`config.mk`:
```
export PLATFORM = ihp-sg13g2
export DESIGN_NAME = global_ldst_req_sync
export DESIGN_NICKNAME = d
export VERILOG_FILES = /design/src/rtl/global_ldst_req_sync.sv
export SDC_FILE = /design/constraint.sdc
export NUM_CORES = 1
export LEC_CHECK = 0
export BUFFER_PORTS_ARGS = -buffer_cell sg13g2_buf_2
export CAP_MARGIN = 20
export CORE_MARGIN = 18
export CORE_UTILIZATION = 44
export CTS_BUF_LIST = sg13g2_buf_8
export CTS_CLUSTER_SIZE = 4
export DETAILED_ROUTE_END_ITERATION = 7
export PLACE_DENSITY = 0.87
export SYNTH_ARGS = -nofsm -noshare
export SYNTH_HDL_FRONTEND = slang
export SYNTH_SLANG_ARGS = --single-unit
```
`constraint.sdc`:
```
create_clock -name clk_i -period 2.3 [get_ports clk_i]
set_clock_uncertainty 0.05 [all_clocks]
set_input_delay 0.23 -clock clk_i [delete_from_list [all_inputs] [get_ports clk_i]]
set_output_delay 0.23 -clock clk_i [all_outputs]
set_load 0.02 [all_outputs]
```
`src/rtl/global_ldst_req_sync.sv`:
```
// Request-channel synchronizer for the global load-store unit: merges the per-cluster
// AR or AW requests into one system burst and bounds the number of bursts in flight.

module global_ldst_req_sync_lane #(
  parameter int unsigned IdWidth = 5
) (
  input  logic [7:0]         len_i,
  input  logic [7:0]         ref_len_i,
  input  logic [2:0]         size_i,
  input  logic [2:0]         ref_size_i,
  input  logic [IdWidth-1:0] id_i,
  input  logic [IdWidth-1:0] ref_id_i,
  output logic               mismatch_o
);
  assign mismatch_o = (len_i != ref_len_i) || (size_i != ref_size_i) || (id_i != ref_id_i);
endmodule

module global_ldst_req_sync #(
  parameter int unsigned NrClusters     = 4,
  parameter int unsigned AddrWidth      = 64,
  parameter int unsigned IdWidth        = 5,
  parameter int unsigned SysSize        = 5,
  parameter int unsigned MaxOutstanding = 4,
  parameter int unsigned SkewTimeout    = 64
) (
  input  logic                                   clk_i,
  input  logic                                   rst_ni,
  input  logic [NrClusters-1:0]                  cl_valid_i,
  output logic [NrClusters-1:0]                  cl_ready_o,
  input  logic [NrClusters-1:0][AddrWidth-1:0]   cl_addr_i,
  input  logic [NrClusters-1:0][7:0]             cl_len_i,
  input  logic [NrClusters-1:0][2:0]             cl_size_i,
  input  logic [NrClusters-1:0][IdWidth-1:0]     cl_id_i,
  output logic                                   sys_valid_o,
  input  logic                                   sys_ready_i,
  output logic [AddrWidth-1:0]                   sys_addr_o,
  output logic [7:0]                             sys_len_o,
  output logic [2:0]                             sys_size_o,
  output logic [IdWidth-1:0]                     sys_id_o,
  input  logic                                   done_i,
  output logic [$clog2(MaxOutstanding+1)-1:0]    outstanding_o,
  output logic                                   mismatch_err_o,
  output logic                                   skew_err_o,
  output logic                                   len_ovf_err_o
);
  localparam int unsigned OutW  = $clog2(MaxOutstanding + 1);
  localparam int unsigned SkewW = $clog2(SkewTimeout + 1);
  localparam int unsigned LogN  = $clog2(NrClusters);

  typedef enum logic {IDLE, ISSUE} state_e;

  state_e                 state_q, state_d;
  logic [AddrWidth-1:0]   sys_addr_q, sys_addr_d;
  logic [7:0]             sys_len_q, sys_len_d;
  logic [2:0]             sys_size_q, sys_size_d;
  logic [IdWidth-1:0]     sys_id_q, sys_id_d;
  logic [OutW-1:0]        out_q, out_d;
  logic [SkewW-1:0]       skew_cnt_q, skew_cnt_d;
  logic                   mis_err_q, mis_err_d;
  logic                   skew_err_q, skew_err_d;
  logic                   ovf_err_q, ovf_err_d;

  logic                   all_valid, partial, capture, dec;
  logic [NrClusters-1:0]  lane_mis;
  logic [19:0]            len_plus1, beats;
  logic [7:0]             len_scaled;
  logic                   unused_addr;

  // Only cluster 0's address is forwarded; the others merely have to be present.
  assign unused_addr = ^cl_addr_i[NrClusters-1:1];

  for (genvar g = 0; g < NrClusters; g++) begin : g_lane
    global_ldst_req_sync_lane #(.IdWidth(IdWidth)) u_lane (
      .len_i      (cl_len_i[g]),
      .ref_len_i  (cl_len_i[0]),
      .size_i     (cl_size_i[g]),
      .ref_size_i (cl_size_i[0]),
      .id_i       (cl_id_i[g]),
      .ref_id_i   (cl_id_i[0]),
      .mismatch_o (lane_mis[g])
    );
  end

  assign all_valid = &cl_valid_i;
  assign partial   = (state_q == IDLE) && (|cl_valid_i) && !all_valid;
  assign capture   = (state_q == IDLE) && all_valid && (out_q < OutW'(MaxOutstanding));
  assign dec       = done_i && (out_q != '0);

  // Total bytes of all clusters' bursts, re-expressed in system-width beats.
  assign len_plus1 = {12'd0, cl_len_i[0]} + 20'd1;
  assign beats     = ((len_plus1 << cl_size_i[0]) << LogN) >> SysSize;

  always_comb begin
    len_scaled = 8'(beats - 20'd1);
    if (beats == 20'd0)        len_scaled = 8'd0;
    else if (beats > 20'd256)  len_scaled = 8'd255;
  end

  always_comb begin
    state_d    = state_q;
    cl_ready_o = '0;
    case (state_q)
      IDLE: begin
        if (capture) begin
          cl_ready_o = '1;
          state_d    = ISSUE;
        end
      end
      ISSUE: begin
        if (sys_ready_i) state_d = IDLE;
      end
      default: state_d = IDLE;
    endcase
  end

  always_comb begin
    sys_addr_d = sys_addr_q;
    sys_len_d  = sys_len_q;
    sys_size_d = sys_size_q;
    sys_id_d   = sys_id_q;
    mis_err_d  = mis_err_q;
    ovf_err_d  = ovf_err_q;
    if (capture) begin
      sys_addr_d = cl_addr_i[0];
      sys_len_d  = len_scaled;
      sys_size_d = 3'(SysSize);
      sys_id_d   = cl_id_i[0];
      mis_err_d  = mis_err_q | (|lane_mis);
      ovf_err_d  = ovf_err_q | (beats > 20'd256);
    end
  end

  // A completion with nothing in flight is ignored rather than cancelling a capture.
  always_comb begin
    out_d = out_q;
    if (capture && !dec)      out_d = out_q + OutW'(1);
    else if (!capture && dec) out_d = out_q - OutW'(1);
  end

  always_comb begin
    skew_cnt_d = '0;
    skew_err_d = skew_err_q;
    if (partial) begin
      skew_cnt_d = skew_cnt_q;
      if (skew_cnt_q != SkewW'(SkewTimeout)) skew_cnt_d = skew_cnt_q + SkewW'(1);
      if (skew_cnt_d == SkewW'(SkewTimeout)) skew_err_d = 1'b1;
    end
  end

  always_ff @(posedge clk_i or negedge rst_ni) begin
    if (!rst_ni) begin
      state_q    <= IDLE;
      sys_addr_q <= '0;
      sys_len_q  <= '0;
      sys_size_q <= '0;
      sys_id_q   <= '0;
      out_q      <= '0;
      skew_cnt_q <= '0;
      mis_err_q  <= 1'b0;
      skew_err_q <= 1'b0;
      ovf_err_q  <= 1'b0;
    end else begin
      state_q    <= state_d;
      sys_addr_q <= sys_addr_d;
      sys_len_q  <= sys_len_d;
      sys_size_q <= sys_size_d;
      sys_id_q   <= sys_id_d;
      out_q      <= out_d;
      skew_cnt_q <= skew_cnt_d;
      mis_err_q  <= mis_err_d;
      skew_err_q <= skew_err_d;
      ovf_err_q  <= ovf_err_d;
    end
  end

  assign sys_valid_o    = (state_q == ISSUE);
  assign sys_addr_o     = sys_addr_q;
  assign sys_len_o      = sys_len_q;
  assign sys_size_o     = sys_size_q;
  assign sys_id_o       = sys_id_q;
  assign outstanding_o  = out_q;
  assign mismatch_err_o = mis_err_q;
  assign skew_err_o     = skew_err_q;
  assign len_ovf_err_o  = ovf_err_q;

endmodule

```
; ---- Word level (Yosys, flattened, before mapping)
; Index checks and enable logic that the tools add are counted.
[op_classes]
addsub = 5
n_lt_le_gt_ge = 2
eq_ne = 11
n_shift = 1
n_mux = 12
n_bitwise = 3
reduce_logical = 23
[op_table]
columns = cell, count
row1 = inequality test 8 bit, 3
row2 = 2-to-1 mux 7 bit, 3
row3 = zero test 20 bit, 1
row4 = << shifter 9 x 3 -> 18 bit, 1
row5 = 2-to-1 mux 8 bit, 2
row6 = "> comparator 15 x 9 -> 1 bit, second input constant", 1
row7 = inequality test 5 bit, 3
row8 = "adder 8 x 1 -> 9 bit, second input constant", 1
row9 = inequality test 3 bit, 3
row10 = 2-to-1 mux 4 bit, 2
row11 = "subtractor 8 x 1 -> 8 bit, second input constant", 1
row12 = "adder 7 x 1 -> 7 bit, second input constant", 1
row13 = "== test 7 bit, second input constant", 1
row14 = logical AND 1 bit, 7
row15 = "inequality test 7 bit, second input constant", 1
row16 = logical OR 1 bit, 6
row17 = 2-to-1 mux 3 bit, 2
row18 = AND reduction 4 bit, 1
row19 = OR reduction 4 bit, 1
row20 = "adder 3 x 1 -> 3 bit, second input constant", 1
row21 = zero test 1 bit, 3
row22 = "less-than comparator 3 bit, second input constant", 1
row23 = nonzero test 3 bit, 1
row24 = OR reduction 3 bit, 1
row25 = other kinds (7), 9
[totals]
regBits = 92
output_inout_bits = 91
elab_cells = 67

; ---- Longest topological paths before layout
[depth]
depth_word = 7
mapped_depth = 11
ltp_nobuf = 8

; ---- Hierarchy
; Synthesis repeated with hierarchy kept, for this count alone.
[hier_totals]
hier_cells = 495
hier_area_um2 = 9540.0
[by_module_without_submodules]
columns = module, instances, cells_each, area_per_inst_um2
row1 = global_ldst_req_sync, 1, 411, 8393.3
row2 = global_ldst_req_sync_lane, 4, 21, 286.7

; ---- Worst setup path before layout
; No wires, ideal clock.
[synth_timing]
path_type = input to register
start = input cl_len_i[2] in the netlist's numbering
end = register sys_len_q[1], in the netlist sys_len_o[1]
setup_time_ps = 134
arrival_time_ps = 1632
setup_slack_ps = 484
cell_stages = 10
n_path_buf = 2
path_cell_list = buf_8 > and4_1 > buf_4 > mux2_1 > a22oi_1 > a21oi_2 > nor4_2 > nand4_1 > o21ai_1 > a22oi_1
[synth_via]
elab_chain_len = 5
elab_cells_between_ends = 7
classes_between = add/sub (2) / order compare (1) / shift (1) / mux (2) / reduce/logical (1)
[synth_rtl]
columns = item, line_no
row1 = start: declaration, 31  ; input logic [NrClusters-1:0][7:0] cl_len_i,
row2 = adder 8 x 1 -> 9 bit (*), 90  ; assign len_plus1 = {12'd0, cl_len_i[0]} + 20'd1;
row3 = << shifter 9 x 3 -> 18 bit (*), 91  ; assign beats = ((len_plus1 << cl_size_i[0]) << LogN) >> SysSize;
row4 = > comparator 15 x 9 -> 1 bit or subtractor 8 x 1 -> 8 bit (tied branches), "96, 94"
row5 = 2-to-1 mux 8 bit, 96  ; else if (beats > 20'd256) len_scaled = 8'd255;
row6 = 2-to-1 mux 8 bit (*), 95  ; if (beats == 20'd0) len_scaled = 8'd0;
row7 = end signal: assignment, 165  ; sys_len_q <= sys_len_d;
row8 = end: declaration, 54  ; logic [7:0] sys_len_q, sys_len_d;
; Mark *: on every way between the ends. The rest lies on a longest branch, timed or not.
; A chain may end at the register's enable or synchronous reset.

; ---- Worst setup path in the final report
; Ends and elaborated chain as after synthesis.

==> flow_metrics.tcl <==
set metrics [dict create \
    outcome "finished with violations" \
    violations "max-fanout violations" \
    antenna_left 0 \
    die_h_um 183 \
    rows 38 \
    p_leak_nw 657 \
    via_count 4876 \
    grt_pass1_wl_mm 36.2 \
    critPathCaptureType "register" \
    slew_viol_final 0 \
    die_x_um 183 \
    synth_area_um2 9570 \
    postLayoutCoreUtil 0.571 \
    rsz0062_at_grt "false" \
    grt_pass1_vias 5024 \
    firstDrtPassIters 4 \
    overflow 0 \
    place_area_um2 11600 \
    initial_core_util 0.453 \
    post_drt_wl_per_cell_um 30.6 \
    ctsRootBufferMaster "buf_8" \
    tns_ns 0 \
    globalplace.congestion 0.609 \
    crit_fanout 8 \
    numCtsBuffers 17 \
    relSlewSlack 0.872 \
    nNetsFinal 1133 \
    finalSetupViolCount 0 \
    cts_resized 0 \
    syn2layout_area_growth_pct 25.9 \
    first_iter_violations 311 \
    track_usage 0.0956 \
    path_clk_slew_ns 0.03 \
    wirelength_mm 24.7 \
    cts_max_path_buffers 2 \
    postCtsSetupBuffers 0 \
    hp-class "input pin to register" \
    drcViolationCount 0 \
    clkSinkCount 92 \
    cts_max_level 4 \
    synth-seq-cells 92 \
    port_buffers 225 \
    dp.final_hpwl_mm 20.3 \
    drt-metal2-wl_mm 11.9 \
    synthCells 541 \
    max_cap_viol_count 0 \
    num_io_pins 419 \
    synth-main-ff-cell "dfrbpq_1" \
    antenna_found_initial 0 \
    viasPerCell 6.04 \
    synthTopCellsByArea "dfrbpq_1 (47%), mux2_1 (16%), o21ai_1 (4.7%), a21oi_1 (2.8%), nand2_1 (2.4%)" \
    power_density_nw_per_um2 394 \
    grt_max_degree 17 \
    irDropWorstVdd_v 0.00486 \
    place_ws_ns 0.201 \
    finalCritPeriodShare 0.831 \
    drv_fanout 1 \
    wl_metal3_mm 12.2 \
    cts_tree "done" \
    ys_seq_area_frac 0.471 \
    regToRegStartpoint "sys_valid_o$_DFF_PN0_" \
    ys_warn_count 1 \
    yosysTopAreaCellShare 0.471 \
    reg2reg_depth 7 \
    design.die.area_um2 33700 \
    setup_ws_ns 0.389 \
    final_area_um2 12000 \
    critical_path.endpoint "sys_len_o[1]$_DFFE_PN0P_" \
    numPlacedInstances 786 \
    cp.required_ns 2.34 \
    wl_metal4_um 574 \
    num_antenna_cells 0 \
    ctsHoldBuffers 0 \
    worst_pin_slew_ns 0.321 \
    r2r-end "sys_addr_o[20]$_DFFE_PN0P_" \
    total_power_mw 4.74 \
    hold_viol 0 \
    drive_gt1_frac 0.309 \
    period_minus_slack_ns 1.91 \
    synthesis.nets 869 \
    min_from "sys_ready_i" \
    ff2ff_setup_slack_ns 0.77 \
    critPathLaunch "cl_len_i[2]" \
    synth_top_area_cell "dfrbpq_1" \
    coreArea_um2 21100 \
    arrival_ns 1.95 \
    taps 0 \
    insertion_delay_ns 0.22 \
    fmax_mhz 523 \
    cp-start-kind "input pin" \
    syn_area_per_cell_um2 17.7 \
    ys_types 33 \
    fin_cells 807 \
    critPathKind "input pin to register" \
    holdWs_ns 0.104 \
]
[final cells by class]
type / count / area, um2
fill: 1093 / 9060
sequential: 92 / 4510
multi-input combinational: 384 / 4460
timing repair buffer: 290 / 2540
clock buffer: 17 / 401
inverter: 19 / 103
clock inverter: 4 / 21.8
tie: 1 / 7.26
[flip-flops by register name, indices dropped and copies added (netlist names)]
name	flops
sys_id_o	5
len_ovf_err_o	1
skew_err_o	1
sys_size_o	1
outstanding_o	3
skew_cnt_q	7
sys_addr_o	64
sys_len_o	8
mismatch_err_o	1
sys_valid_o	1
[synthesized netlist by cell type (10+ instances only)]
cell / number
nand3_1: 13
o21ai_1: 50
a22oi_1: 14
nor4_1: 14
inv_1: 19
and2_1: 12
nor2b_1: 10
dfrbpq_1: 92
nor2_1: 30
buf_1: 28
nand2_1: 32
xnor2_1: 10
mux2_1: 82
a21oi_1: 29
nor3_1: 14
[layout by cell type (no fill, tap or decap)]
cell | netlist | routed
buf_2 | 9 | 229
dfrbpq_1 | 92 | 92
mux2_1 | 82 | 82
buf_1 | 28 | 60
o21ai_1 | 50 | 50
nand2_1 | 32 | 32
nor2_1 | 30 | 30
a21oi_1 | 29 | 29
inv_1 | 19 | 23
buf_8 | 6 | 18
nor4_1 | 14 | 14
nor3_1 | 14 | 14
a22oi_1 | 14 | 14
nand3_1 | 13 | 13
and2_1 | 12 | 12
xnor2_1 | 10 | 10
nor2b_1 | 10 | 10
or2_1 | 9 | 9
a21o_1 | 9 | 9
nand4_1 | 8 | 8
nand2b_1 | 8 | 8
xor2_1 | 8 | 8
and3_1 | 8 | 8
a221oi_1 | 7 | 7
or3_1 | 7 | 7
or4_1 | 4 | 4
and4_1 | 2 | 2
nand3b_1 | 2 | 2
a21oi_2 | 1 | 1
nor4_2 | 1 | 1
tielo | 1 | 1
[worst max-delay path, cell delays in order]
cell      delay (ns)
buf_2           0.10
buf_1           0.17
buf_1           0.14
or2_1           0.13
a21o_1          0.12
a221oi_1        0.06
a21o_1          0.15
nor4_2          0.26
nand4_1         0.23
o21ai_1         0.25
a22oi_1         0.12
[cell families after synthesis]
family | share of synthesized area
compound gates | 0.115
xor+xnor | 0.0273
buf+inv | 0.0616
flops | 0.471
mux | 0.156
other cells | 0.000759
simple gates | 0.169
[where the power goes]
part	internal (mW)	switching, mW
clock	0.543	0.389
sequential	2.61	0.130
combinational	0.484	0.578
[per-layer routing]
layer | global-route usage | vias to the layer above | part of all wire
Metal3 | 0.164 | 120 | 0.49
Metal2 | 0.224 | 2230 | 0.48
Metal5 | 0 | - | 0
Metal4 | 0 | 0 | 0.023
Metal1 | - | 2526 | -
[worst min path at each step]
stage                         endpoint  slack, ns  cells after the start
2_1_floorplan  skew_cnt_q[0]$_DFF_PN0_       0.24                      1
3_3_place_gp   sys_id_o[2]$_DFFE_PN0P_       0.22                      2
3_5_place_dp    skew_err_o$_DFFE_PN0P_       0.23                      1
4_1_cts          sys_valid_o$_DFF_PN0_       0.09                      2
5_1_grt          sys_valid_o$_DFF_PN0_       0.08                      2
6_report         sys_valid_o$_DFF_PN0_       0.10                      2
(Power assumes the default switching activity.)
